The PDK used here is IHP SG13G2 with a modified .lib file: the timing, capacitance and power values were changed, while the .lef, .gds and wire RC files are unchanged. All results below are for the modified .lib, and differ from what the original PDK gives.

File: src/rtl/mips_pkg.sv
// Shared MIPS decode constants: opcodes, control-bundle bit positions and ALUOp codes.
package mips_pkg;

  localparam logic [5:0] OP_RTYPE = 6'h00;
  localparam logic [5:0] OP_LW    = 6'h23;
  localparam logic [5:0] OP_SW    = 6'h2B;
  localparam logic [5:0] OP_BEQ   = 6'h04;

  localparam int CTRL_W        = 9;
  localparam int BIT_REGDST    = 8;
  localparam int BIT_ALUSRC    = 7;
  localparam int BIT_MEMTOREG  = 6;
  localparam int BIT_REGWRITE  = 5;
  localparam int BIT_MEMREAD   = 4;
  localparam int BIT_MEMWRITE  = 3;
  localparam int BIT_BRANCH    = 2;
  localparam int BIT_ALUOP_MSB = 1;
  localparam int BIT_ALUOP_LSB = 0;

  localparam logic [1:0] ALUOP_ADD   = 2'b00;
  localparam logic [1:0] ALUOP_SUB   = 2'b01;
  localparam logic [1:0] ALUOP_FUNCT = 2'b10;

endpackage

File: src/rtl/control.sv
// Main decoder of the single-cycle MIPS datapath: opcode -> registered control bundle.
module control
  import mips_pkg::*;
(
  input  logic              clk_i,
  input  logic              rst_n_i,
  input  logic [5:0]        opcode_i,
  output logic [CTRL_W-1:0] control_o,
  output logic              illegal_o
);

  logic [CTRL_W-1:0] ctrl_d;
  logic              illegal_d;

  // Unsupported opcodes fall through to an all-zero bundle so they cause no side effects.
  always_comb begin
    ctrl_d    = '0;
    illegal_d = 1'b0;
    case (opcode_i)
      OP_RTYPE: begin
        ctrl_d[BIT_REGDST]                   = 1'b1;
        ctrl_d[BIT_REGWRITE]                 = 1'b1;
        ctrl_d[BIT_ALUOP_MSB:BIT_ALUOP_LSB]  = ALUOP_FUNCT;
      end
      OP_LW: begin
        ctrl_d[BIT_ALUSRC]                   = 1'b1;
        ctrl_d[BIT_MEMTOREG]                 = 1'b1;
        ctrl_d[BIT_REGWRITE]                 = 1'b1;
        ctrl_d[BIT_MEMREAD]                  = 1'b1;
        ctrl_d[BIT_ALUOP_MSB:BIT_ALUOP_LSB]  = ALUOP_ADD;
      end
      OP_SW: begin
        ctrl_d[BIT_ALUSRC]                   = 1'b1;
        ctrl_d[BIT_MEMWRITE]                 = 1'b1;
        ctrl_d[BIT_ALUOP_MSB:BIT_ALUOP_LSB]  = ALUOP_ADD;
      end
      OP_BEQ: begin
        ctrl_d[BIT_BRANCH]                   = 1'b1;
        ctrl_d[BIT_ALUOP_MSB:BIT_ALUOP_LSB]  = ALUOP_SUB;
      end
      default: begin
        illegal_d = 1'b1;
      end
    endcase
  end

  always_ff @(posedge clk_i) begin
    if (!rst_n_i) begin
      control_o <= '0;
      illegal_o <= 1'b0;
    end else begin
      control_o <= ctrl_d;
      illegal_o <= illegal_d;
    end
  end

endmodule

File: config.mk
export PLATFORM = ihp-sg13g2
export DESIGN_NAME = control
export DESIGN_NICKNAME = d
export VERILOG_FILES = /design/src/rtl/mips_pkg.sv /design/src/rtl/control.sv
export SDC_FILE = /design/constraint.sdc
export NUM_CORES = 1
export LEC_CHECK = 0
export ABC_AREA = 1
export CORE_AREA = 18 18 81 84
export DETAILED_ROUTE_END_ITERATION = 8
export DIE_AREA = 0 0 99 102
export DONT_BUFFER_PORTS = 1
export LIB_FILES = /design/modified/sg13g2_stdcell_typ_1p20V_25C.lib
export PLACE_DENSITY = 0.3
export SLEW_MARGIN = 20
export SYNTH_ARGS = -nofsm -noshare
export SYNTH_HDL_FRONTEND = slang
export SYNTH_SLANG_ARGS = --single-unit
File: constraint.sdc
create_clock -name clk_i -period 0.89 [get_ports clk_i]
set_input_delay 0.0445 -clock clk_i [delete_from_list [all_inputs] [get_ports clk_i]]
set_output_delay 0.0445 -clock clk_i [all_outputs]
set_load 0.005 [all_outputs]
File: ihp-sg13g2_excerpts/config.mk
# From ihp-sg13g2/config.mk (excerpt)
# The design's config.mk overrides what is set with ?=.
export DONT_USE_CELLS += \
sg13g2_lgcp_1 \
sg13g2_sighold \
sg13g2_slgcp_1 \
sg13g2_dfrbp_2
export IO_PLACER_V ?= Metal2
export IO_PLACER_H ?= Metal3
export CORE_MARGIN ?= 17.5
export PLACE_DENSITY ?= 0.65
export MIN_ROUTING_LAYER    ?= Metal2
export MAX_ROUTING_LAYER    ?= Metal5
File: ihp-sg13g2_excerpts/tech.lef
# From ihp-sg13g2/lef/sg13g2_tech.lef (excerpt)
LAYER Metal2
  TYPE ROUTING ;
  DIRECTION VERTICAL ;
  PITCH 0.48 ;
  WIDTH 0.20 ;
END Metal2
LAYER Metal3
  TYPE ROUTING ;
  DIRECTION HORIZONTAL ;
  PITCH 0.42 ;
  WIDTH 0.20 ;
END Metal3
LAYER Metal4
  TYPE ROUTING ;
  DIRECTION VERTICAL ;
  PITCH 0.48 ;
  WIDTH 0.20 ;
END Metal4
LAYER Metal5
  TYPE ROUTING ;
  DIRECTION HORIZONTAL ;
  PITCH 0.42 ;
  WIDTH 0.20 ;
END Metal5
# From ihp-sg13g2/lef/sg13g2_stdcell.lef (excerpt)
SITE CoreSite
  CLASS CORE ;
  SIZE 0.48 BY 3.78 ;
END CoreSite
File: ihp-sg13g2_excerpts/setRC.tcl
# From ihp-sg13g2/setRC.tcl (excerpt)
# Resistance in kohm and capacitance in pF, per um of wire. Final timing uses extracted values instead.
set_layer_rc -layer Metal2 -resistance 2.53519E-03 -capacitance 1.69121E-04
set_layer_rc -layer Metal3 -resistance 1.54329E-03 -capacitance 1.82832E-04
set_layer_rc -layer Metal4 -resistance 6.31424E-04 -capacitance 1.66454E-04
set_layer_rc -layer Metal5 -resistance 6.84051E-04 -capacitance 8.57431E-05
set_wire_rc -signal -resistance 2.07259E-03 -capacitance 1.73072E-04
set_wire_rc -clock -resistance 2.48603E-03 -capacitance 1.44812E-04
File: ihp-sg13g2_excerpts/modified/cells.lib
/* Modified .lib (not the original IHP SG13G2 values) */
/* An excerpt, not the whole library; the values are the modified ones that the flow read. Cells:
   for some kinds of gate, the type with the most instances after synthesis of the first run. It
   also covers part of the worst setup path after synthesis of the first run. Some of that path's
   arcs have their delay table, with only the index points near the path's slews and loads. The
   other tables are samples, cut to their first index points. Other cells, attributes and tables are
   omitted. */
/* /design/modified/sg13g2_stdcell_typ_1p20V_25C.lib (modified) */
library (sg13g2_stdcell_typ_1p20V_25C) {
  delay_model : table_lookup;
  capacitive_load_unit (1,pf);
  leakage_power_unit : "1pW";
  time_unit : "1ns";
  voltage_unit : "1V";
  nom_voltage : 1.2;
  power_lut_template (POWER_7x7ds1) {
    variable_1 : input_transition_time;
    variable_2 : total_output_net_capacitance;
  }
  lu_table_template (TIMING_DELAY_7x7ds1) {
    variable_1 : input_net_transition;
    variable_2 : total_output_net_capacitance;
  }
  power_lut_template (passive_POWER_7x1ds1) {
    variable_1 : input_transition_time;
  }
  cell (sg13g2_a221oi_1) {
    area : 14.5152;
    cell_leakage_power : 126.285;
    pin (Y) {
      direction : "output";
      function : "!((A1*A2)+(B1*B2)+C1)";
      timing () {
        related_pin : "A1";
        timing_sense : negative_unate;
        timing_type : combinational;
        cell_rise (TIMING_DELAY_7x7ds1) {
          index_1 ("0.0186, 0.0966, 0.174");
          index_2 ("0.001, 0.0234, 0.039");
          values ( \
            "0.116401, 0.335012, 0.484964", \
            "0.147299, 0.368202, 0.518527", \
            "0.168744, 0.393221, 0.543865" \
          );
        }
      }
    }
    pin (A1) {
      direction : "input";
      capacitance : 0.00243257;
      rise_capacitance : 0.00241182;
      fall_capacitance : 0.00245332;
    }
    pin (A2) {
      direction : "input";
      capacitance : 0.00246203;
      rise_capacitance : 0.00250162;
      fall_capacitance : 0.00242244;
    }
    pin (B1) {
      direction : "input";
      capacitance : 0.00239811;
      rise_capacitance : 0.00239129;
      fall_capacitance : 0.00240494;
    }
    pin (B2) {
      direction : "input";
      capacitance : 0.00247688;
      rise_capacitance : 0.0025299;
      fall_capacitance : 0.00242387;
    }
    pin (C1) {
      direction : "input";
      capacitance : 0.00234184;
      rise_capacitance : 0.00240536;
      fall_capacitance : 0.00227831;
    }
  }
  cell (sg13g2_and3_2) {
    area : 12.7008;
    pin (X) {
      direction : "output";
      function : "(A*B*C)";
      timing () {
        related_pin : "B";
        timing_sense : positive_unate;
        timing_type : combinational;
        cell_rise (TIMING_DELAY_7x7ds1) {
          index_1 ("0.0186, 0.0966");
          index_2 ("0.001, 0.0468, 0.078");
          values ( \
            "0.125938, 0.218446, 0.265485", \
            "0.159727, 0.252648, 0.299928" \
          );
        }
      }
    }
    pin (A) {
      direction : "input";
      capacitance : 0.00196693;
      rise_capacitance : 0.00196406;
      fall_capacitance : 0.00196981;
    }
    pin (B) {
      direction : "input";
      capacitance : 0.00194345;
      rise_capacitance : 0.00197954;
      fall_capacitance : 0.00190736;
    }
    pin (C) {
      direction : "input";
      capacitance : 0.00194644;
      rise_capacitance : 0.00199119;
      fall_capacitance : 0.00190168;
    }
  }
  cell (sg13g2_and4_1) {
    area : 14.5152;
    cell_leakage_power : 86.5881;
    pin (X) {
      direction : "output";
      function : "(A*B*C*D)";
      internal_power () {
        related_pin : "D";
        rise_power (POWER_7x7ds1) {
          index_1 ("0.0186, 0.0966");
          index_2 ("0.001, 0.0234");
          values ( \
            "0.0123818, 0.0126732", \
            "0.0121411, 0.0125074" \
          );
        }
      }
    }
    pin (A) {
      direction : "input";
      capacitance : 0.00182472;
      rise_capacitance : 0.00181443;
      fall_capacitance : 0.00183502;
    }
    pin (B) {
      direction : "input";
      capacitance : 0.00192176;
      rise_capacitance : 0.0019483;
      fall_capacitance : 0.00189521;
    }
    pin (C) {
      direction : "input";
      capacitance : 0.00191822;
      rise_capacitance : 0.00195193;
      fall_capacitance : 0.00188451;
    }
    pin (D) {
      direction : "input";
      capacitance : 0.00192435;
      rise_capacitance : 0.00196532;
      fall_capacitance : 0.00188336;
    }
  }
  cell (sg13g2_buf_1) {
    area : 7.2576;
    cell_leakage_power : 41.9205;
    pin (X) {
      direction : "output";
      function : "A";
      timing () {
        related_pin : "A";
        timing_sense : positive_unate;
        timing_type : combinational;
        cell_rise (TIMING_DELAY_7x7ds1) {
          index_1 ("0.0186, 0.0966");
          index_2 ("0.001, 0.0234");
          values ( \
            "0.0815095, 0.189117", \
            "0.136078, 0.244734" \
          );
        }
      }
    }
    pin (A) {
      direction : "input";
      capacitance : 0.00239919;
      rise_capacitance : 0.00243029;
      fall_capacitance : 0.00236809;
    }
  }
  cell (sg13g2_dfrbpq_1) {
    area : 48.9888;
    cell_leakage_power : 367.572;
    pin (Q) {
      direction : "output";
      function : "IQ";
      timing () {
        related_pin : "CLK";
        timing_sense : non_unate;
        timing_type : rising_edge;
        cell_rise (TIMING_DELAY_7x7ds1) {
          index_1 ("0.0186, 0.0966");
          index_2 ("0.001, 0.0234");
          values ( \
            "0.262604, 0.372214", \
            "0.325723, 0.436299" \
          );
        }
      }
    }
    pin (CLK) {
      direction : "input";
      capacitance : 0.00202187;
      rise_capacitance : 0.00216763;
      fall_capacitance : 0.00185181;
      internal_power () {
        rise_power (passive_POWER_7x1ds1) {
          index_1 ("0.0186, 0.0966, 0.174");
          values ( \
            "0.00961072, 0.00927463, 0.0092976" \
          );
        }
      }
    }
    pin (D) {
      direction : "input";
      capacitance : 0.00103632;
      rise_capacitance : 0.00102896;
      fall_capacitance : 0.0010437;
    }
    pin (RESET_B) {
      direction : "input";
      capacitance : 0.00371326;
      rise_capacitance : 0.00372051;
      fall_capacitance : 0.00370722;
    }
    ff (IQ,IQN) {
      clear : "RESET_B'";
      clocked_on : "CLK";
      next_state : "D";
    }
  }
  cell (sg13g2_inv_1) {
    area : 5.4432;
    cell_leakage_power : 25.8313;
    pin (Y) {
      direction : "output";
      function : "!(A)";
      timing () {
        related_pin : "A";
        timing_sense : negative_unate;
        timing_type : combinational;
        cell_rise (TIMING_DELAY_7x7ds1) {
          index_1 ("0.0186, 0.0966");
          index_2 ("0.001, 0.0234, 0.039");
          values ( \
            "0.0220042, 0.0908397, 0.137107", \
            "0.0426217, 0.136296, 0.184406" \
          );
        }
      }
      internal_power () {
        related_pin : "A";
        rise_power (POWER_7x7ds1) {
          index_1 ("0.0186, 0.0966");
          index_2 ("0.001, 0.0234");
          values ( \
            "0.00185241, 0.00238209", \
            "0.00185186, 0.00208724" \
          );
        }
      }
    }
    pin (A) {
      direction : "input";
      capacitance : 0.00275275;
      rise_capacitance : 0.00280243;
      fall_capacitance : 0.00270308;
    }
  }
  cell (sg13g2_nand3_1) {
    area : 9.072;
    cell_leakage_power : 56.6701;
    pin (Y) {
      direction : "output";
      function : "!(A*B*C)";
      timing () {
        related_pin : "A";
        timing_sense : negative_unate;
        timing_type : combinational;
        cell_fall (TIMING_DELAY_7x7ds1) {
          index_1 ("0.0186, 0.0966, 0.174");
          index_2 ("0.001, 0.0234, 0.039");
          values ( \
            "0.0834662, 0.342462, 0.519281", \
            "0.131899, 0.412454, 0.590281", \
            "0.162703, 0.479425, 0.660771" \
          );
        }
      }
    }
    pin (A) {
      direction : "input";
      capacitance : 0.00239021;
      rise_capacitance : 0.00242006;
      fall_capacitance : 0.00236035;
    }
    pin (B) {
      direction : "input";
      capacitance : 0.00249788;
      rise_capacitance : 0.00258538;
      fall_capacitance : 0.00241038;
    }
    pin (C) {
      direction : "input";
      capacitance : 0.00247271;
      rise_capacitance : 0.00257321;
      fall_capacitance : 0.00237221;
    }
  }
  cell (sg13g2_nor2_1) {
    area : 7.2576;
    cell_leakage_power : 59.7049;
    pin (Y) {
      direction : "output";
      function : "!(A+B)";
      timing () {
        related_pin : "B";
        timing_sense : negative_unate;
        timing_type : combinational;
        cell_rise (TIMING_DELAY_7x7ds1) {
          index_1 ("0.0966, 0.174, 0.3294");
          index_2 ("0.001, 0.0234, 0.039");
          values ( \
            "0.103807, 0.361675, 0.522218", \
            "0.1258, 0.420879, 0.583714", \
            "0.155815, 0.524861, 0.704531" \
          );
        }
      }
    }
    pin (A) {
      direction : "input";
      capacitance : 0.00328393;
      rise_capacitance : 0.00325315;
      fall_capacitance : 0.00331471;
    }
    pin (B) {
      direction : "input";
      capacitance : 0.00315258;
      rise_capacitance : 0.00323219;
      fall_capacitance : 0.00307297;
    }
  }
  cell (sg13g2_tiehi) {
    area : 7.2576;
    cell_leakage_power : 24.3878;
    pin (L_HI) {
      direction : "output";
      function : "1";
    }
  }
}
(results with the modified .lib)
[After elaboration in Yosys (flattened, before gate mapping)]
Cells that the tools add are included.
Operators by class
  add/subtract/negate cells: 0
  multiply operators: 0
  divide/modulo/power cells: 0
  $lt $le $gt $ge: 0
  equal/unequal tests: 3
  shifts and indexed selects: 0
  multiplexer cells: 8
  bitwise operators: 0
  reductions and logical operators: 4
Operators by type and width (number)
  == test 6 bit (second input constant): 2
  2-to-1 mux 1 bit: 7
  == test 6 x 3 -> 1 bit (second input constant): 1
  zero test 6 bit: 1
  one-hot mux 2 bit (2 select lines): 1
  OR reduction 2 bit: 2
  OR reduction 4 bit: 1
Storage, ports and cells
  flip-flop bits (word level): 10
  bits in latches: 0
  RAM bits: 0
  ROM bits: 0
  input port bits: 8
  output and inout bits: 10
  logic and storage cells: 17
  memories kept: 0

[Depth between registers and ports, before layout]
Gate-level depths: netlist of the first run.
  depth in word-level cells: 3
  depth in mapped cells: 4
  gate-level depth less buffers: 4

[Worst setup path before layout of the first run]
OpenSTA, ideal clock, no wires.
  kind: input port to flip-flop
  start: in opcode_i[5]
  end: reg control_o[1]
  setup time: 0.240 ns
  arrival time: 0.553 ns
  data required time: 0.650 ns
  setup slack: 0.097 ns
  cell stages on the path: 4
  path buffers: 0
  path through: inv_1 and3_2 nand3_1 nor2_1
Between the ends
  cells in the longest elaborated chain, start to end: 2
  elaborated cells between the ends (all ways): 3
  those cells by class: eq/ne: 1; mux: 1; reduce/logical: 1
RTL lines
  start: declaration: line control.sv:7  | input logic [5:0] opcode_i,
  == test 6 x 3 -> 1 bit or zero test 6 bit (tied branches): line control.sv:19  | case (opcode_i)
  one-hot mux 2 bit (2 select lines) (*): line control.sv:19
  end signal: assignment: line control.sv:52  | control_o <= ctrl_d;
  end: declaration: line control.sv:8  | output logic [CTRL_W-1:0] control_o,
Every way passes the cells marked *; elsewhere a longest branch is shown, timed or not.
A chain may end at the register's enable or synchronous reset.

[Final worst setup path of the first run]
  start: in rst_n_i
  end: reg control_o[6]
RTL lines
  start: declaration: line control.sv:6  | input logic rst_n_i,
No word-level cell between the ends.

[Cells and area after synthesis of the first run, for the excerpt's cell types]
Cells by type
  dfrbpq_1: number 9, area of all instances 440.9 sq um
  inv_1: number 6, area of all instances 32.7 sq um
  nor2_1: number 3, area of all instances 21.8 sq um
  and4_1: number 2, area of all instances 29.0 sq um
  and3_2: number 2, area of all instances 25.4 sq um
  nand3_1: number 2, area of all instances 18.1 sq um
  a221oi_1: number 1, area of all instances 14.5 sq um
  buf_1: number 1, area of all instances 7.3 sq um
  tiehi: number 1, area of all instances 7.3 sq um
  other types (4): number 5, area of all instances 52.6 sq um
  all cells: number 32, area of all instances 649.6 sq um

[Worst setup path after synthesis of the first run, arc by arc]
OpenSTA, ideal clock, no wires.
Start of the path
  kind: input port to flip-flop
  arrival at the input port: 0.0445 ns
Arcs
  inv_1: pins A to Y, transitions fall to rise, input slew 0.0000 ns, load capacitance 0.0082 pF, arc delay 0.0373 ns
  and3_2: pins B to X, transitions rise to rise, input slew 0.0402 ns, load capacitance 0.0087 pF, arc delay 0.1509 ns
  nand3_1: pins A to Y, transitions rise to fall, input slew 0.0466 ns, load capacitance 0.0086 pF, arc delay 0.1918 ns
  nor2_1: pins B to Y, transitions fall to rise, input slew 0.1865 ns, load capacitance 0.0010 pF, arc delay 0.1286 ns
At the end point
  arrival time: 0.5531 ns
  data required time: 0.6498 ns
  setup slack: 0.0967 ns

(results with the modified .lib)
==> results.cfg, run 1 <==
[placement]
gp_congestion = 0.482
place_area_um2 = 722
numPortBuffers = 0
dp.cells = 42
dp_hpwl_um = 997
pre_cts_ws_ps = -16.1

[outcome]
status = finished, final reports clean

[cells_and_area]
drive_gt1_frac = 0.137
register_area_um2 = 441
n_antenna_cell = 0
fillers = 290
final_cell_area_um2 = 838
finalNonFillerCells = 51
final_nets = 60
multi_input_area_um2 = 161
fin_util = 0.209
syn_to_final_growth_pct = 29.1

[floorplan]
start_util = 0.162
io_pins = 18
die_h_um = 102
core-area_um2 = 4010
die_x_um = 99
taps = 0
num_rows = 17
design.die.area_um2 = 10100

[detailed_routing]
viasPerCell = 4.75
ant_nets = 0
drtPass1Iterations = 2
drtIter0Drc = 8
wl_per_cell_um = 23.5
routed_wl_mm = 1.20
vias = 242
drc_errors = 0

[power]
p_sw_mw = 0.0866
internal_power_mw = 0.586
p_per_area_nw_per_um2 = 803
p_clk_frac = 0.240
finalPower_mw = 0.673
comb_power_share = 0.053
share_seq_of_total_power = 0.707
p_sw_frac = 0.129
peakVddDrop_mv = 2.00
p_leak_nw = 85.8

[global_routing]
antenna_found_initial = 0
grt_pass1_vias = 275
grt_pass1_wl_mm = 1.81
grt_max_degree = 6
grtUsageTotal = 0.0187
grt-ovfl-total = 0

[clocking]
ctsHoldBuffers = 5
cts_resized = 0
cts_root_buf = buf_2
clk_pin_slew_ps = 80
clkSinkCount = 9
cts_tree = done
htreeDepth = 1
numCtsBuffers = 3
cts.path.max_buffers = 2

[min_path]
hp-class = input port to flip-flop
hold_start = opcode_i[0]

[yosys]
yosys_warnings = 1
yosys-top-cells-count = 9 x dfrbpq_1, 6 x inv_1, 3 x nor2_1
synth_seq_cells = 9
avgSynthCellArea_um2 = 20.3
synth-seq-area-share = 0.679
synthFlopType = dfrbpq_1
synth_top_area_frac = 0.679
synth_area_leaders = dfrbpq_1 68%, inv_1 5.0%, and4_1 4.5%, and3_2 3.9%, nor2_1 3.4%
yosysTopAreaCell = dfrbpq_1
yosysMostFrequentCell = dfrbpq_1
netlist_area_um2 = 650
ys_types = 13
netlist_instances = 32

[worst_setup_path]
path_cells = inv_1, dlygate4sd3_1, nor2_1
cp_num_buf_inv = 2
crit_path_end_kind = flip-flop
cp.arrival_ps = 860
crit_start = rst_n_i
critPathMaxFanout = 2
critPathSlowestCell = dlygate4sd3_1
worst-setup-path-type = input port to flip-flop
max_stage_delay_ps = 630
cp_top_family = buffers and inverters
worst_ep_required_time_ps = 900
startpoint_type = input port

[sta]
tightest_slew_ps = 230
relSlewSlack = 0.908
hold_viol_final = 0
rsz0062_at_grt = false
setup_slack_ps = 45.5
finalMaxSlewViolations = 0
tns_ps = 0
min_period_ps = 845
max_freq_mhz = 1180
finalSetupViolCount = 0
drv_fanout = 0
holdWs_ps = 1.02
fin_crit_sh = 0.949

[job]
drv_cap = 0
[flip-flops by register name, summed over array words and instances (netlist names)]
| name | flops |
|---|---|
| illegal_o | 1 |
| control_o | 8 |
[logic make-up (layout without fill, tap and decap cells)]
family / Yosys count / after routing / share of synthesized area
AND/OR/NAND/NOR: 13 / 13 / 0.212
AO/OA/AOI/OAI: 2 / 2 / 0.0363
flip-flops: 9 / 9 / 0.679
other: 1 / 9 / 0.0112
buffers and inverters: 7 / 18 / 0.0615
[cells in the final DEF (no fill, tap or decap)]
master and instances:
dlygate4sd3_1 5, a21oi_1 1, dfrbpq_1 9, and4_1 2
and3_2 2, buf_2 3, buf_1 4, and3_1 1
tiehi 9, a221oi_1 1, and2_1 1, inv_1 6
nor2_1 3, nor2_2 2, nand3_1 2
[routing by layer]
layer | GRT usage | up-vias | wire length, um
Metal3 | 0.0294 | 0 | 523
Metal5 | 0 | - | 0
Metal4 | 0 | 0 | 0
Metal1 | - | 138 | -
Metal2 | 0.0470 | 104 | 676
[path summary, 6_finish.rpt]
kind                 endpoint  slack [ps]  cells after the start
max   control_o[6]$_SDFF_PN0_          50                      3
min   control_o[7]$_SDFF_PN0_           1                      2
[power groups by stage]
stage | logic, mW | registers (mW) | clock network [mW]
after floorplan | 0.0145 | 0.486 | 0
after global placement | 0.0200 | 0.487 | 0
after detailed placement | 0.0196 | 0.487 | 0
after CTS | 0.0357 | 0.475 | 0.169
after global routing | 0.0398 | 0.473 | 0.187
final | 0.0359 | 0.475 | 0.161
[final cells by class]
class / count / share of cell area
clock buffer: 4 / 0.0411
inverter: 6 / 0.0390
sequential: 9 / 0.526
timing repair buffer: 8 / 0.123
tie: 9 / 0.0779
multi-input combinational: 15 / 0.193
[repair_timing]
action                     4_1_cts  5_1_grt
hold endpoints to repair         7        1
setup endpoints to repair        0        0
setup buffers                    0        0
Power figures use the tool's default switching activity.
==> run 2: changes to the inputs <==
- ABC_AREA: 1 -> unset
(results with the modified .lib)
==> results.cfg, run 2 <==
[sta]
min_period_ps = 813
setup_slack_ps = 76.9
finalSetupViolCount = 0
relSlewSlack = 0.898
hold_viol_final = 3
fin_crit_sh = 0.914
drv_fanout = 0
finalMaxSlewViolations = 0
max_freq_mhz = 1230
tns_ps = 0
holdWs_ps = -129
rsz0062_at_grt = false
tightest_slew_ps = 255

[yosys]
synth-seq-area-share = 0.704
yosysMostFrequentCell = dfrbpq_1
yosysTopAreaCell = dfrbpq_1
yosys_warnings = 1
synth_area_leaders = dfrbpq_1 70%, inv_1 4.3%, and3_1 4.1%, nor4_2 3.5%, and2_1 2.9%
netlist_instances = 29
synth_seq_cells = 9
ys_types = 14
netlist_area_um2 = 626
yosys-top-cells-count = 9 x dfrbpq_1, 5 x inv_1, 2 x and2_1, 2 x and3_1, 2 x nor2b_1
synth_top_area_frac = 0.704
avgSynthCellArea_um2 = 21.6
synthFlopType = dfrbpq_1

[cells_and_area]
drive_gt1_frac = 0.102
fin_util = 0.201
final_cell_area_um2 = 807
reg.largest.list = control_o x8, illegal_o x1
fillers = 297
finalNonFillerCells = 49
n_antenna_cell = 0
syn_to_final_growth_pct = 29.0
final_nets = 58
largest_reg_flops = 8
regMostFlops = control_o
layout_common_cells = 9 x dfrbpq_1, 9 x tiehi, 7 x buf_1, 5 x inv_1

[detailed_routing]
drtPass1Iterations = 2
wl_metal3_um = 512
routed_wl_mm = 1.06
viasPerCell = 4.31
drtIter0Drc = 10
ant_nets = 0
vias = 211
wl_per_cell_um = 21.6
dr_wl_metal4_um = 0
wirelength_metal2_um = 545
drc_errors = 0

[clocking]
ctsHoldBuffers = 3
htreeDepth = 1
cts.path.max_buffers = 2
postCtsSetupBuffers = 0
numCtsBuffers = 3
cts_root_buf = buf_2
clk_pin_slew_ps = 70
cts_tree = done
clkSinkCount = 9

[placement]
dp.cells = 42
gp_congestion = 0.511
pre_cts_ws_ps = -231
place_area_um2 = 720
numPortBuffers = 0

[worst_setup_path]
worst_ep_required_time_ps = 960
worst-setup-path-type = input port to flip-flop
crit_path_end_kind = flip-flop
startpoint_type = input port
cp.arrival_ps = 890
critPathMaxFanout = 3

[floorplan]
io_pins = 18
die_h_um = 102
core-area_um2 = 4010
taps = 0
design.die.area_um2 = 10100
die_x_um = 99
num_rows = 17
start_util = 0.156

[global_routing]
grt-ovfl-total = 0
grtUsageTotal = 0.0174
antenna_found_initial = 0
grt_pass1_wl_mm = 1.71
grt_pass1_vias = 248
grt_max_degree = 6

[min_path]
hp-class = input port to flip-flop

[outcome]
violations = hold timing
status = finished, violations left

[power]
p_leak_nw = 85.6
finalPower_mw = 0.662
peakVddDrop_mv = 1.32
p_per_area_nw_per_um2 = 820

[job]
drv_cap = 0
run 2: layout make-up:
cell class              count  area (um2)  area share
flip-flops and latches      9         441       0.546
inverters                   5        27.2      0.0337
tie cells                   9        65.3      0.0809
repair buffers              9        92.5       0.115
multi-input cells          13         147       0.182
clock buffers               4        34.5      0.0427
run 2: critical path, stage by stage:
cell	delay (ps)
nor2b_1	180
nand3_1	320
buf_1	210
inv_1	40
and2_1	90
run 2: worst paths after layout:
check,slack (ps),start,cells after the start,end
worst min-delay path,-130,opcode_i[3],1,control_o[6]$_SDFF_PN0_
worst max-delay path,80,opcode_i[5],5,control_o[3]$_SDFF_PN0_
run 2: cell families after synthesis:
group,Yosys count,synth area share
simple gates,10,0.180
compound gates,3,0.0493
flops,9,0.704
other cells,1,0.0116
buf+inv,6,0.0551
run 2: metal layers:
layer	track usage	vias to the layer above	part of all wire
Metal1	-	128	-
Metal2	0.0423	83	0.52
Metal3	0.0286	0	0.48
Metal4	0	0	0
Metal5	0	-	0
run 2: what timing repair did:
| action | in CTS | in global routing |
|---|---|---|
| endpoints found under the setup margin | 0 | 1 |
| resized for setup | 0 | 1 |
| hold endpoints to repair | 6 | 3 |
run 2: report_power, final:
part,internal [mW],switching [mW]
Clock,0.0902,0.0678
Combinational,0.0189,0.00941
Sequential,0.474,0.00160
Total,0.584,0.0788
==> run 3: changes to the inputs <==
- ABC_AREA: unset -> 1
- CELL_PAD_IN_SITES_DETAIL_PLACEMENT: unset -> 0
- CELL_PAD_IN_SITES_GLOBAL_PLACEMENT: unset -> 1
- PLACE_DENSITY: 0.3 -> 0.33
(results with the modified .lib)
==> results.cfg, run 3 (same netlist as run 1, synthesis figures left out) <==
[detailed_routing]
drtIter0Drc = 12
wl_per_cell_um = 24.1
vias = 232
ant_nets = 0
drc_errors = 0
viasPerCell = 4.83
routed_wl_mm = 1.16
drtPass1Iterations = 4

[clocking]
clkSinkCount = 9
cts_tree = done
postCtsSetupBuffers = 0
cts_resized = 0
cts_root_buf = buf_2
clk_pin_slew_ps = 70
cts.path.max_buffers = 2
htreeDepth = 1
numCtsBuffers = 3
ctsHoldBuffers = 4

[global_routing]
grtUsageTotal = 0.0166
grt-ovfl-total = 0
grt_pass1_vias = 230
antenna_found_initial = 0
grt_pass1_wl_mm = 1.51
grt_max_degree = 6

[placement]
place_area_um2 = 708
pre_cts_ws_ps = -52.8
numPortBuffers = 0
dp.cells = 40
dp_hpwl_um = 972
gp_congestion = 0.511

[cells_and_area]
final_nets = 57
final_cell_area_um2 = 807
fin_util = 0.201
syn_to_final_growth_pct = 24.3
multi_input_area_um2 = 161
register_area_um2 = 441
layout_common_cells = 9 x dfrbpq_1, 9 x tiehi, 6 x inv_1, 4 x dlygate4sd3_1
largest_reg_flops = 8
n_antenna_cell = 0
finalNonFillerCells = 48
fillers = 296
regMostFlops = control_o
reg.largest.list = control_o x8, illegal_o x1
drive_gt1_frac = 0.146

[sta]
min_period_ps = 847
finalSetupViolCount = 0
tns_ps = 0
rsz0062_at_grt = false
hold_viol_final = 4
holdWs_ps = -114
tightest_slew_ps = 233
fin_crit_sh = 0.951
finalMaxSlewViolations = 0
setup_slack_ps = 43.4
max_freq_mhz = 1180
relSlewSlack = 0.907
drv_fanout = 0

[worst_setup_path]
crit_path_end_kind = flip-flop
critPathMaxFanout = 2
cp.arrival_ps = 860
worst_ep_required_time_ps = 900
startpoint_type = input port
worst-setup-path-type = input port to flip-flop

[outcome]
status = finished, violations left
violations = hold timing

[floorplan]
die_x_um = 99
start_util = 0.162
num_rows = 17
io_pins = 18
die_h_um = 102
core-area_um2 = 4010
design.die.area_um2 = 10100
taps = 0

[power]
p_per_area_nw_per_um2 = 825
internal_power_mw = 0.582
share_seq_of_total_power = 0.715
finalPower_mw = 0.666
peakVddDrop_mv = 2.01
p_sw_mw = 0.0837
p_clk_frac = 0.239
p_sw_frac = 0.126
comb_power_share = 0.047
p_leak_nw = 85.5

[min_path]
hp-class = input port to flip-flop
hold_start = opcode_i[3]
holdPathEnd = control_o[3]$_SDFF_PN0_
holdPathStages = 1

[job]
drv_cap = 0
-- run 3: cell count changes in the layout (fill, tap and decap cells not counted), moves of 2 or more --
cell    before  now
buf_1        7    2
and3_2       0    2
nor2_2       0    2
and4_1       0    2
nor2_1       1    3
-- run 3: worst max-delay path, cell delays in order --
cell and delay (ps):
inv_1 30, dlygate4sd3_1 630, nor2_1 150
-- run 3: metal layers --
layer   up-vias  track usage  wire length, um
Metal5        -            0                0
Metal4        0            0                6
Metal3        2       0.0301              603
Metal2       98       0.0367              548
Metal1      132            -                -
-- run 3: worst max path at each step --
stage	from	to	cells past startpoint
after global placement	opcode_i[5]	control_o[8]$_SDFF_PN0_	4
after global routing	rst_n_i	control_o[1]$_SDFF_PN0_	3
after detailed placement	opcode_i[5]	control_o[8]$_SDFF_PN0_	4
after CTS	rst_n_i	control_o[6]$_SDFF_PN0_	3
final	rst_n_i	control_o[6]$_SDFF_PN0_	3
after floorplan	opcode_i[5]	control_o[1]$_SDFF_PN0_	4
-- run 3: power groups by stage --
stage               combinational, mW  sequential (mW)  clock [mW]
floorplan                      0.0145            0.486           0
global placement               0.0176            0.487           0
detailed placement             0.0176            0.487           0
CTS                            0.0304            0.475       0.169
global route                   0.0339            0.474       0.188
finish                         0.0310            0.476       0.159
-- run 3: area by class of cell --
class | instances | share of cell area
Tie cell | 9 | 0.0809
Timing Repair Buffer | 5 | 0.0899
Multi-Input combinational cell | 15 | 0.200
Sequential cell | 9 | 0.546
Inverter | 6 | 0.0404
Clock buffer | 4 | 0.0427
